==> src/rtl/mem_arbiter.sv <==
// -----------------------------------------------------------------------------
// mem_arbiter
// Two-port arbiter in front of a single memory port. The memory writes
// synchronously and reads combinationally. The CPU has fixed priority, and
// an anti-starvation counter forces one DMA win after STARVE_LIMIT
// consecutive lost arbitrations. Only one access is outstanding at a time.
// Each access holds the bus for WAIT_CYCLES+1 cycles.
//
// Optional feature (macro MEMARB_LOCK_EN): adds the cpu_lock input. The CPU
// can then keep the bus across a read-modify-write sequence.
//
// Ports:
//   clk, reset                 clock (rising edge), async active-low reset
//   cpu_req/we/addr/wdata      CPU request side
//   cpu_rdata, cpu_ack         CPU read data and one-cycle completion pulse
//   dma_req/we/addr/wdata      DMA request side
//   dma_rdata, dma_ack         DMA read data and one-cycle completion pulse
//   mem_en/we/addr/wdata       memory port drive
//   mem_rdata                  combinational memory read data
//   owner                      0 = CPU, 1 = DMA (last/current grant)
//   busy                       high while in ACCESS
//   cpu_lock                   (MEMARB_LOCK_EN only) hold bus for the CPU
//   state_dbg                  FSM state (0 = IDLE, 1 = ACCESS)
//   starve_cnt                 current DMA starvation count
//
// Handshake: a requester raises req with stable we/addr/wdata and keeps them
// stable until its ack. Ack is a single-cycle pulse, and rdata is valid in
// that cycle. If req is still high in the ack cycle, a new request starts.
// -----------------------------------------------------------------------------
module mem_arbiter #(
  parameter int AW           = 16,
  parameter int DW           = 8,
  parameter int WAIT_CYCLES  = 1,
  parameter int STARVE_LIMIT = 3
) (
  input  logic          clk,
  input  logic          reset,
  input  logic          cpu_req,
  input  logic          cpu_we,
  input  logic [AW-1:0] cpu_addr,
  input  logic [DW-1:0] cpu_wdata,
  output logic [DW-1:0] cpu_rdata,
  output logic          cpu_ack,
  input  logic          dma_req,
  input  logic          dma_we,
  input  logic [AW-1:0] dma_addr,
  input  logic [DW-1:0] dma_wdata,
  output logic [DW-1:0] dma_rdata,
  output logic          dma_ack,
`ifdef MEMARB_LOCK_EN
  input  logic          cpu_lock,
`endif
  output logic          mem_en,
  output logic          mem_we,
  output logic [AW-1:0] mem_addr,
  output logic [DW-1:0] mem_wdata,
  input  logic [DW-1:0] mem_rdata,
  output logic          owner,
  output logic          busy,
  output logic          state_dbg,
  output logic [3:0]    starve_cnt
);

  typedef enum logic {
    ST_IDLE   = 1'b0,
    ST_ACCESS = 1'b1
  } state_e;

  state_e        state_q, state_d;
  logic          owner_q, owner_d;
  logic          we_q, we_d;
  logic [AW-1:0] addr_q, addr_d;
  logic [DW-1:0] wdata_q, wdata_d;
  logic [DW-1:0] cpu_rdata_q, cpu_rdata_d;
  logic [DW-1:0] dma_rdata_q, dma_rdata_d;
  logic          cpu_ack_q, cpu_ack_d;
  logic          dma_ack_q, dma_ack_d;
  logic [3:0]    starve_q, starve_d;
  logic [3:0]    wait_q, wait_d;
  logic          lock_active;
  logic          start;
  logic          pick_dma;

`ifdef MEMARB_LOCK_EN
  logic lock_q, lock_d;
  // The lock only holds while cpu_lock is still high. The first IDLE cycle
  // with cpu_lock low releases it.
  assign lock_active = lock_q & cpu_lock;
`else
  assign lock_active = 1'b0;
`endif

  always_ff @(posedge clk or negedge reset) begin
    if (!reset) begin
      state_q     <= ST_IDLE;
      owner_q     <= 1'b0;
      we_q        <= 1'b0;
      addr_q      <= '0;
      wdata_q     <= '0;
      cpu_rdata_q <= '0;
      dma_rdata_q <= '0;
      cpu_ack_q   <= 1'b0;
      dma_ack_q   <= 1'b0;
      starve_q    <= '0;
      wait_q      <= '0;
`ifdef MEMARB_LOCK_EN
      lock_q      <= 1'b0;
`endif
    end else begin
      state_q     <= state_d;
      owner_q     <= owner_d;
      we_q        <= we_d;
      addr_q      <= addr_d;
      wdata_q     <= wdata_d;
      cpu_rdata_q <= cpu_rdata_d;
      dma_rdata_q <= dma_rdata_d;
      cpu_ack_q   <= cpu_ack_d;
      dma_ack_q   <= dma_ack_d;
      starve_q    <= starve_d;
      wait_q      <= wait_d;
`ifdef MEMARB_LOCK_EN
      lock_q      <= lock_d;
`endif
    end
  end

  always_comb begin
    state_d     = state_q;
    owner_d     = owner_q;
    we_d        = we_q;
    addr_d      = addr_q;
    wdata_d     = wdata_q;
    cpu_rdata_d = cpu_rdata_q;
    dma_rdata_d = dma_rdata_q;
    cpu_ack_d   = 1'b0;
    dma_ack_d   = 1'b0;
    starve_d    = starve_q;
    wait_d      = wait_q;
    start       = 1'b0;
    pick_dma    = 1'b0;
`ifdef MEMARB_LOCK_EN
    lock_d      = lock_q;
`endif

    case (state_q)
      ST_IDLE: begin
`ifdef MEMARB_LOCK_EN
        if (!cpu_lock) lock_d = 1'b0;
`endif
        if (lock_active) begin
          // While locked, only the CPU can win, and DMA's loss is not
          // counted as starvation.
          start = cpu_req;
        end else if (cpu_req && dma_req) begin
          start = 1'b1;
          if (starve_q >= 4'(STARVE_LIMIT)) begin
            pick_dma = 1'b1;
            starve_d = '0;
          end else if (starve_q != 4'hF) begin
            starve_d = starve_q + 4'd1;
          end
        end else if (cpu_req) begin
          start = 1'b1;
        end else if (dma_req) begin
          start    = 1'b1;
          pick_dma = 1'b1;
          starve_d = '0;
        end

        if (start) begin
          state_d = ST_ACCESS;
          owner_d = pick_dma;
          wait_d  = 4'(WAIT_CYCLES);
          we_d    = pick_dma ? dma_we    : cpu_we;
          addr_d  = pick_dma ? dma_addr  : cpu_addr;
          wdata_d = pick_dma ? dma_wdata : cpu_wdata;
        end
      end

      ST_ACCESS: begin
        if (wait_q != '0) begin
          wait_d = wait_q - 4'd1;
        end else begin
          // Last access cycle. Capture read data for the owner (also on
          // writes) and pulse its ack.
          state_d = ST_IDLE;
          if (owner_q) begin
            dma_rdata_d = mem_rdata;
            dma_ack_d   = 1'b1;
          end else begin
            cpu_rdata_d = mem_rdata;
            cpu_ack_d   = 1'b1;
`ifdef MEMARB_LOCK_EN
            lock_d      = cpu_lock;
`endif
          end
        end
      end

      default: state_d = ST_IDLE;
    endcase
  end

  assign mem_en     = (state_q == ST_ACCESS);
  assign busy       = (state_q == ST_ACCESS);
  assign mem_we     = (state_q == ST_ACCESS) & we_q;
  assign mem_addr   = addr_q;
  assign mem_wdata  = wdata_q;
  assign cpu_rdata  = cpu_rdata_q;
  assign dma_rdata  = dma_rdata_q;
  assign cpu_ack    = cpu_ack_q;
  assign dma_ack    = dma_ack_q;
  assign owner      = owner_q;
  assign state_dbg  = state_q;
  assign starve_cnt = starve_q;

endmodule

==> config.mk <==
export PLATFORM = ihp-sg13g2
export DESIGN_NAME = mem_arbiter
export DESIGN_NICKNAME = d
export VERILOG_FILES = /design/src/rtl/mem_arbiter.sv
export SDC_FILE = /design/constraint.sdc
export NUM_CORES = 1
export LEC_CHECK = 0
export BUFFER_PORTS_ARGS = -buffer_cell sg13g2_buf_4
export CAP_MARGIN = 25
export CORE_ASPECT_RATIO = 2
export CORE_MARGIN = 25
export CORE_UTILIZATION = 52
export DETAILED_ROUTE_END_ITERATION = 7
export GPL_TIMING_DRIVEN = 0
export HOLD_SLACK_MARGIN = 0.06
export PLACE_DENSITY = 0.86
export SLEW_MARGIN = 20
export SYNTH_ARGS = -nofsm -noshare
export SYNTH_HDL_FRONTEND = slang
export SYNTH_SLANG_ARGS = --single-unit
==> constraint.sdc <==
create_clock -name clk -period 2 [get_ports clk]
set_input_delay 0.3 -clock clk [delete_from_list [all_inputs] [get_ports clk]]
set_output_delay 0.3 -clock clk [all_outputs]
set_load 0.02 [all_outputs]
=== Yosys cells after proc, flatten, opt, wreduce, memory -nomap -nowiden ===
Index checks and enable logic that the tools add are counted.

* Add/sub/neg operators: 2
* $mul: 0
* Div/mod/pow operators: 0
* Magnitude comparators: 1
* Eq/ne operators: 5
* Shift operators: 0
* Mux-type cells: 28
* Bitwise operators: 4
* Reductions and logical operators: 8

{| class="wikitable"
|+ Operators with widths
! cell !! count
|-
| two-way mux 4 bit || 7
|-
| two-way mux 1 bit || 17
|-
| two-way mux 16 bit || 1
|-
| two-way mux 8 bit || 1
|-
| one-hot mux 4 bit (2 select lines) || 1
|-
| inequality test 2 x 1 -> 1 bit, second input constant || 3
|-
| AND reduction 3 bit || 2
|-
| adder 4 x 1 -> 4 bit, second input constant || 1
|-
| >= comparator 4 x 2 -> 1 bit, second input constant || 1
|-
| inequality test 4 bit, second input constant || 1
|-
| AND reduction 2 bit || 2
|-
| AND reduction 4 bit || 1
|-
| nonzero test 4 bit || 1
|-
| subtractor 4 x 1 -> 4 bit, second input constant || 1
|-
| inequality test 3 x 1 -> 1 bit, second input constant || 1
|-
| NOT 1 bit || 3
|-
| one-hot mux 1 bit (2 select lines) || 1
|-
| nonzero test 2 bit || 1
|-
| AND 1 bit || 1
|-
| logical AND 1 bit || 1
|}

* Bits in registers: 53
* Bits in latches: 0
* RAM bits: 0
* Bits in read-only memories: 0
* Input port bits: 62
* Word-level logic and storage cells: 59
* Memories kept: 0

=== Logic depth before layout (Yosys ltp) ===
Gate-level depths: netlist of the first run.

* Depth after elaboration: 6
* Gate-level depth with buffers: 6
* Gate-level depth less buffers: 4

=== Worst setup path before layout of the first run ===
Ideal clock, no wire load.

* Path type: reg2reg
* Start: register state_q, in the netlist busy
* End: register cpu_rdata_q[0], in the netlist cpu_rdata[0]
* Arrival: 922 ps
* Required time: 1878 ps
* Slack: 956 ps
* Stages on the path, launching flop included: 7
* Buffers on the path: 2
* Clock period less this slack: 1044 ps
* Cell sequence: dfrbpq_1 -> buf_8 -> inv_2 -> nor4_2 -> and2_1 -> buf_8 -> mux2_1

* Cells in the longest elaborated chain, start to end: 1

{| class="wikitable"
|+ RTL lines
! element !! line !! RTL
|-
| from (decl) || 69 || <nowiki>state_e state_q, state_d;</nowiki>
|-
| from (signal assigned) || 110 || <nowiki>state_q <= state_d;</nowiki>
|-
| AND reduction 3 bit (no source line) || - ||
|-
| to (signal assigned) || 115 || <nowiki>cpu_rdata_q <= cpu_rdata_d;</nowiki>
|-
| to (decl) || 74 || <nowiki>logic [DW-1:0] cpu_rdata_q, cpu_rdata_d;</nowiki>
|}

Every way passes these cells.
A chain may end at the register's enable or synchronous reset.

=== Final worst setup path of the first run ===
* Start: register state_q, in the netlist busy
* End: register cpu_rdata_q[4], in the netlist cpu_rdata[4]

Same word-level chain as after synthesis.

==> results.md, run 1 <==
* Die Span Y at 178 um
* Tcrit/Tclk final at 79.2%
* Tap cells at 0
* Clock sink total at 51
* Starting density of the core at 53.6%
* Vias at 1698
* Static Leakage at 170 nW
* Num ports at 113
* GP Congestion at 0.551
* # setup viols final at 0
* Syn Area/Cell at 24.6 um2
* Most frequent cells in the layout: buf_4 (121), mux2_1 (66), dfrbpq_1 (51)
* Sequential area share after synthesis at 59.0%
* Slew Limit Headroom at 87.5%
* Crit path required time at 2.11 ns
* Combinational power share at 40.3%
* Area growth from synthesis to layout at 44.5%
* First-pass GRT wire length at 15.3 mm
* Post-Syn Area at 0.00423 mm2
* CP bufs+invs at 5
* Fin util at 77.4%
* CTS Hold Bufs at 0
* Max-fanout violation count at 0
* Diodes inserted at 0
* Vias per cell at 5.41
* P_int at 3.22 mW
* Largest net degree at the start of global routing at 9
* Worst-case clock buffer depth at 2
* CTS tree: built
* GR Layer Usage Metal2 at 20.2%
* Yosys cell types at 22
* Maximum vdd ir drop at 0.00725 V
* Router iterations before antenna repair at 4
* Max-cap violations at 0
* # nets final at 373
* Clock share of power at 8.9%
* Final slew viol count at 0
* Final ANT Viol Nets at 0
* Total negative slack at 0 ns
* Full die area at 0.0202 mm2
* Sequential share of power at 50.8%
* Detailed Route Iter0 Violations at 114
* Share of layout cells above drive strength 1 at 41.4%
* Hold Vio Cnt, Final at 0
* WL/cell at 33.5 um
* Crit path DAT at 1.70 ns
* Max Clk Rate at 631 MHz
* Least-Margin Pin Slew at 0.314 ns
* Sw Share at 26.3%
* Worst skew pair latency at 0.23 ns
* Cell Area, Placed at 0.00596 mm2
* Row cnt at 33
* Gr ovfl total at 0
* Metal3 usage at 11.1%
* Setup Crit Path Kind: flop to flop
* Net Switching at 1.15 mW
* Fin area at 0.00612 mm2
* Port Buffers at 110
* Unrepaired setup endpoints after global routing: false
* Total Routing Usage GR at 7.56%
* DRC at 0
* CP endpoint kind: flop
* Clock skew at 0.00462 ns
* Synthesized flop and latch total at 51
* CTS H-tree depth at 3
* Syn. warnings at 1
* Crit path cell chain: buf_8 -> buf_1 -> inv_2 -> nor4_2 -> and2_1 -> buf_8 -> buf_1 -> mux2_1
* Commonest non-fill, non-tap cell in the layout: buf_4
* HP Class: input port to flop
* Slowest-stage cell, CP: dfrbpq_1
* CTS clk-pin slew, worst paths at 0.05 ns
* Vias in the first global route at 1877
* Cells after synthesis at 172
* Dpl hpwl at 9.06 mm
* PD cells at 714 mW/mm2
* GRT busiest layer: Metal2
* Outcome: finished, final reports clean
* Core footprint at 0.00790 mm2
* Crit path max fanout at 8
* Final min period at 1.58 ns
* Delay-heaviest family, CP: buffers and inverters
* Routed WL at 10.5 mm
* Root buffer cell: buf_4
* CTS resizes at 0
* Startpoint Class: flop
* Grt Metal4 use at 0%
* Postcts setup bufs at 0
* Cts bufs inserted at 9
* Die X at 114 um
* Initial antenna violation count at 0
* CP max stage delay at 0.23 ns
## cell usage after synthesis (all sizes together)
library cell / number / area [um2]
or2: 2 / 18.1
buf: 13 / 180
nand2b: 3 / 27.2
nand3: 1 / 9.07
a21oi: 4 / 36.3
dfrbpq: 51 / 2500
and2: 2 / 18.1
nor2: 2 / 14.5
o21ai: 5 / 45.4
nand4: 1 / 10.9
a21o: 1 / 12.7
a22oi: 2 / 21.7
mux2: 66 / 1200
nor4: 1 / 21.8
nor3: 4 / 36.3
tielo: 1 / 7.26
nand2: 3 / 21.8
inv: 10 / 56.2
## power by group through the flow
| stage | clock network (mW) | logic, mW | registers [mW] |
|---|---|---|---|
| after CTS | 0.395 | 1.79 | 2.23 |
| final | 0.389 | 1.76 | 2.22 |
| after global placement | 0 | 1.71 | 2.23 |
| after floorplan | 0 | 0.688 | 2.45 |
| after detailed placement | 0 | 1.79 | 2.24 |
| after global routing | 0.439 | 1.88 | 2.26 |
## final timing paths
check | from | to | slack, ns | cells past startpoint
min in group asynchronous | reset | mem_addr[11]$_DFFE_PN0P_ | 0.43 | 2
max | busy$_DFF_PN0_ | cpu_rdata[4]$_DFFE_PN0P_ | 0.42 | 8
min | cpu_req | starve_cnt[1]$_DFFE_PN0P_ | 0.25 | 3
max reg2reg | busy$_DFF_PN0_ | cpu_rdata[4]$_DFFE_PN0P_ | 0.42 | 8
min reg2reg | wait_q[3]$_DFFE_PN0P_ | wait_q[3]$_DFFE_PN0P_ | 0.32 | 2
max in group asynchronous | reset | cpu_rdata[2]$_DFFE_PN0P_ | 1.26 | 3
## sequential cells by signal, indices dropped and copies added (netlist names)
register,cells
mem_addr,16
cpu_rdata,8
dma_rdata,8
mem_wdata,8
wait_q,4
starve_cnt,2
busy,1
cpu_ack,1
dma_ack,1
owner,1
we_q,1
## worst reg2reg max path, stage delays in order (launching register included)
cell,delay (ns)
dfrbpq_1,0.23
buf_8,0.10
buf_1,0.17
inv_2,0.08
nor4_2,0.21
and2_1,0.16
buf_8,0.08
buf_1,0.23
mux2_1,0.22
## cell families (layout without fill, tap and decap cells)
group / after synthesis / count (layout) / share of synthesized area, %
simple gates: 19 / 19 / 4.20
mux: 66 / 66 / 28.3
other cells: 1 / 2 / 0.171
flops: 51 / 51 / 59.0
compound gates: 12 / 12 / 2.74
buf+inv: 23 / 164 / 5.57
## per-layer routing
layer	share of wire (%)	up-vias	routed length [um]
Metal5	0	-	0
Metal4	1.3	0	133
Metal3	42	25	4400
Metal2	57	749	5980
Metal1	-	924	-
## area by class of cell
| type | instances | area, um2 |
|---|---|---|
| Inverter | 10 | 56.2 |
| Fill cell | 314 | 1790 |
| Clock buffer | 9 | 131 |
| Multi-Input combinational cell | 97 | 1490 |
| Clock inverter | 5 | 27.2 |
| Sequential cell | 51 | 2500 |
| Buffer | 13 | 180 |
| Timing Repair Buffer | 127 | 1720 |
| Tie cell | 2 | 14.5 |
## per-stage QoR
step | setup WS [ns] | cells | power, mW | hold WS [ns]
finish | 0.415 | 314 | 4.37 | 0.253
global route | 0.301 | 314 | 4.58 | 0.238
CTS | 0.406 | 314 | 4.41 | 0.247
detailed placement | 0.418 | 300 | 4.03 | 0.308
global placement | 0.833 | 283 | 3.94 | 0.299
floorplan | 0.956 | 173 | 3.13 | 0.283
(Power assumes the default switching activity.)
==> run 2: changes to the inputs <==
Settings changed: CORE_UTILIZATION 52 to 43, PLACE_DENSITY 0.86 to 0.76.
Clock period 2 ns to 1.4 ns, I/O delays scaled along.
==> results.md, run 2 (synthesized netlist as in run 1, its figures left out) <==
* Outcome: finished, final reports clean
* Max-cap violations at 0 (unchanged)
* Cts bufs inserted at 9 (unchanged)
* Area growth from synthesis to layout at 45.3%
* Max-fanout violation count at 0 (unchanged)
* Router iterations before antenna repair at 4 (unchanged)
* Row cnt at 36 (+9.1%)
* Unrepaired setup endpoints after global routing: false
* Worst-case clock buffer depth at 2 (unchanged)
* Number of fillers in the final layout at 476 (+52%)
* Delay-heaviest family, CP: buffers and inverters
* Port Buffers at 110 (unchanged)
* Tap cells at 0 (unchanged)
* Vias per cell at 5.24 (-3.2%)
* Tcrit/Tclk final at 93.2% (+14 points)
* # setup viols final at 0 (unchanged)
* Commonest non-fill, non-tap cell in the layout: buf_4
* Share of layout cells above drive strength 1 at 43.9% (+2.5 points)
* Core footprint at 0.00947 mm2 (+20%)
* CTS H-tree depth at 3 (unchanged)
* CTS tree: built
* CP max stage delay at 0.22 ns (about the same)
* Dpl hpwl at 8.79 mm (-2.9%)
* Clock sink total at 51 (unchanged)
* Max reg flops at 16 (unchanged)
* Num ports at 113 (unchanged)
* Crit path required time at 1.52 ns (-0.59 ns)
* Root buffer cell: buf_4
* Slowest-stage cell, CP: dfrbpq_1
* PD cells at 1020 mW/mm2 (+42%)
* Maximum vdd ir drop at 0.00869 V (+20%)
* Slew Limit Headroom at 90.3% (+2.8 points)
* Full die area at 0.0229 mm2 (+13%)
* Vias in the first global route at 1902 (+1.3%)
* Hold Vio Cnt, Final at 0 (unchanged)
* Diodes inserted at 0 (unchanged)
* GP Congestion at 0.545 (-1.1%)
* Crit path cell chain: buf_8 -> buf_2 -> a21oi_1 -> buf_2 -> buf_2 -> buf_2 -> buf_4 -> mux2_1
* # nets final at 373 (unchanged)
* Total negative slack at 0 ns (unchanged)
* WL/cell at 32.6 um (-2.7%)
* Worst skew pair latency at 0.24 ns (about the same)
* Final slew viol count at 0 (unchanged)
* Fin util at 64.9% (-12 points)
* Most frequent cells in the layout: buf_4 (124), mux2_1 (66), dfrbpq_1 (51)
* Static Leakage at 258 nW (+51%)
* Final min period at 1.30 ns (-0.281 ns)
* First-pass GRT wire length at 15.0 mm (-1.8%)
* Clock skew at 0.00320 ns (-0.00142 ns)
* Crit path DAT at 1.43 ns (-0.27 ns)
* CTS clk-pin slew, worst paths at 0.05 ns (about the same)
* HP Class: input port to flop
* Fin Hold WS at 0.159 ns (-0.0940 ns)
* Total Routing Usage GR at 6.45% (-1.1 points)
* Detailed Route Iter0 Violations at 55 (-52%)
* Vias at 1644 (-3.2%)
* Routed WL at 10.2 mm (-2.7%)
* Startpoint Class: flop
* DRC at 0 (unchanged)
* Setup Crit Path Kind: flop to flop
* CP bufs+invs at 6 (+1)
* Max Clk Rate at 767 MHz (+22%)
* Least-Margin Pin Slew at 0.243 ns (-0.0708 ns)
* Final ANT Viol Nets at 0 (unchanged)
* Gr ovfl total at 0 (unchanged)
* CP most frequent cell: buf_2
* Die X at 120 um (+5.6%)
* Crit path max fanout at 8 (unchanged)
* Die Span Y at 190 um (+7.2%)
* Initial antenna violation count at 0 (unchanged)
* Starting density of the core at 44.7% (-8.9 points)
* CP endpoint kind: flop
* Largest net degree at the start of global routing at 9 (unchanged)
==> run 2: changes by cell type in the layout (fill, tap and decap cells not counted) <==
cell	delta
buf_4	+3
buf_2	+5
buf_1	-8
==> run 2: path summary, 6_finish.rpt <==
kind,start,end,slack [ns],depth (start not counted)
min in group asynchronous,reset,mem_addr[10]$_DFFE_PN0P_,0.29,2
min,cpu_req,starve_cnt[1]$_DFFE_PN0P_,0.16,3
min reg2reg,mem_wdata[4]$_DFFE_PN0P_,mem_wdata[4]$_DFFE_PN0P_,0.32,1
max reg2reg,busy$_DFF_PN0_,mem_wdata[7]$_DFFE_PN0P_,0.1,8
max in group asynchronous,reset,cpu_rdata[4]$_DFFE_PN0P_,0.57,4
max,busy$_DFF_PN0_,mem_wdata[7]$_DFFE_PN0P_,0.1,8
==> run 2: power by group <==
group          internal, mW  total, mW  switching [mW]
Clock                 0.247      0.558           0.310
Sequential             2.91       3.16           0.257
Combinational          1.48       2.53            1.05
Total                  4.63       6.25            1.62
==> run 2: tightest hold or removal path, delay by kind of cell <==
family | cells | cell delay (ns)
AOI/OAI and AO/OA | 1 | 0.06
buffers and inverters | 2 | 0.10
==> run 2: metrics by stage <==
stage          worst slack (ns)  power (mW)  instance area, um2  std cells
2_1_floorplan             0.356        4.48                4240        173
3_3_place_gp              0.307        5.64                5840        283
3_5_place_dp             -0.181        5.74                5960        300
4_1_cts                  0.0336        6.31                6130        314
5_1_grt                  0.0205        6.56                6150        314
6_report                 0.0958        6.25                6150        314
==> run 2: timing repair <==
action,CTS,global route
pin swaps,0,1
setup buffers,0,0
gates cloned,0,0
hold buffers,0,0
gates resized for setup,5,6
endpoints found under the setup margin,27,29
==> run 2: layout make-up <==
class	instances	area [um2]	share of cell area, %
tie	2	14.5	0.236
clock inverter	5	27.2	0.443
timing repair buffer	127	1750	28.5
inverter	10	56.2	0.915
multi-input combinational	97	1490	24.3
clock buffer	9	131	2.12
sequential	51	2500	40.6
buffer	13	180	2.92
==> run 2: routing by layer <==
layer	track usage [%]	wire length, um
Metal2	16.6	5690
Metal3	9.87	4520
Metal4	0	26
Metal5	0	0
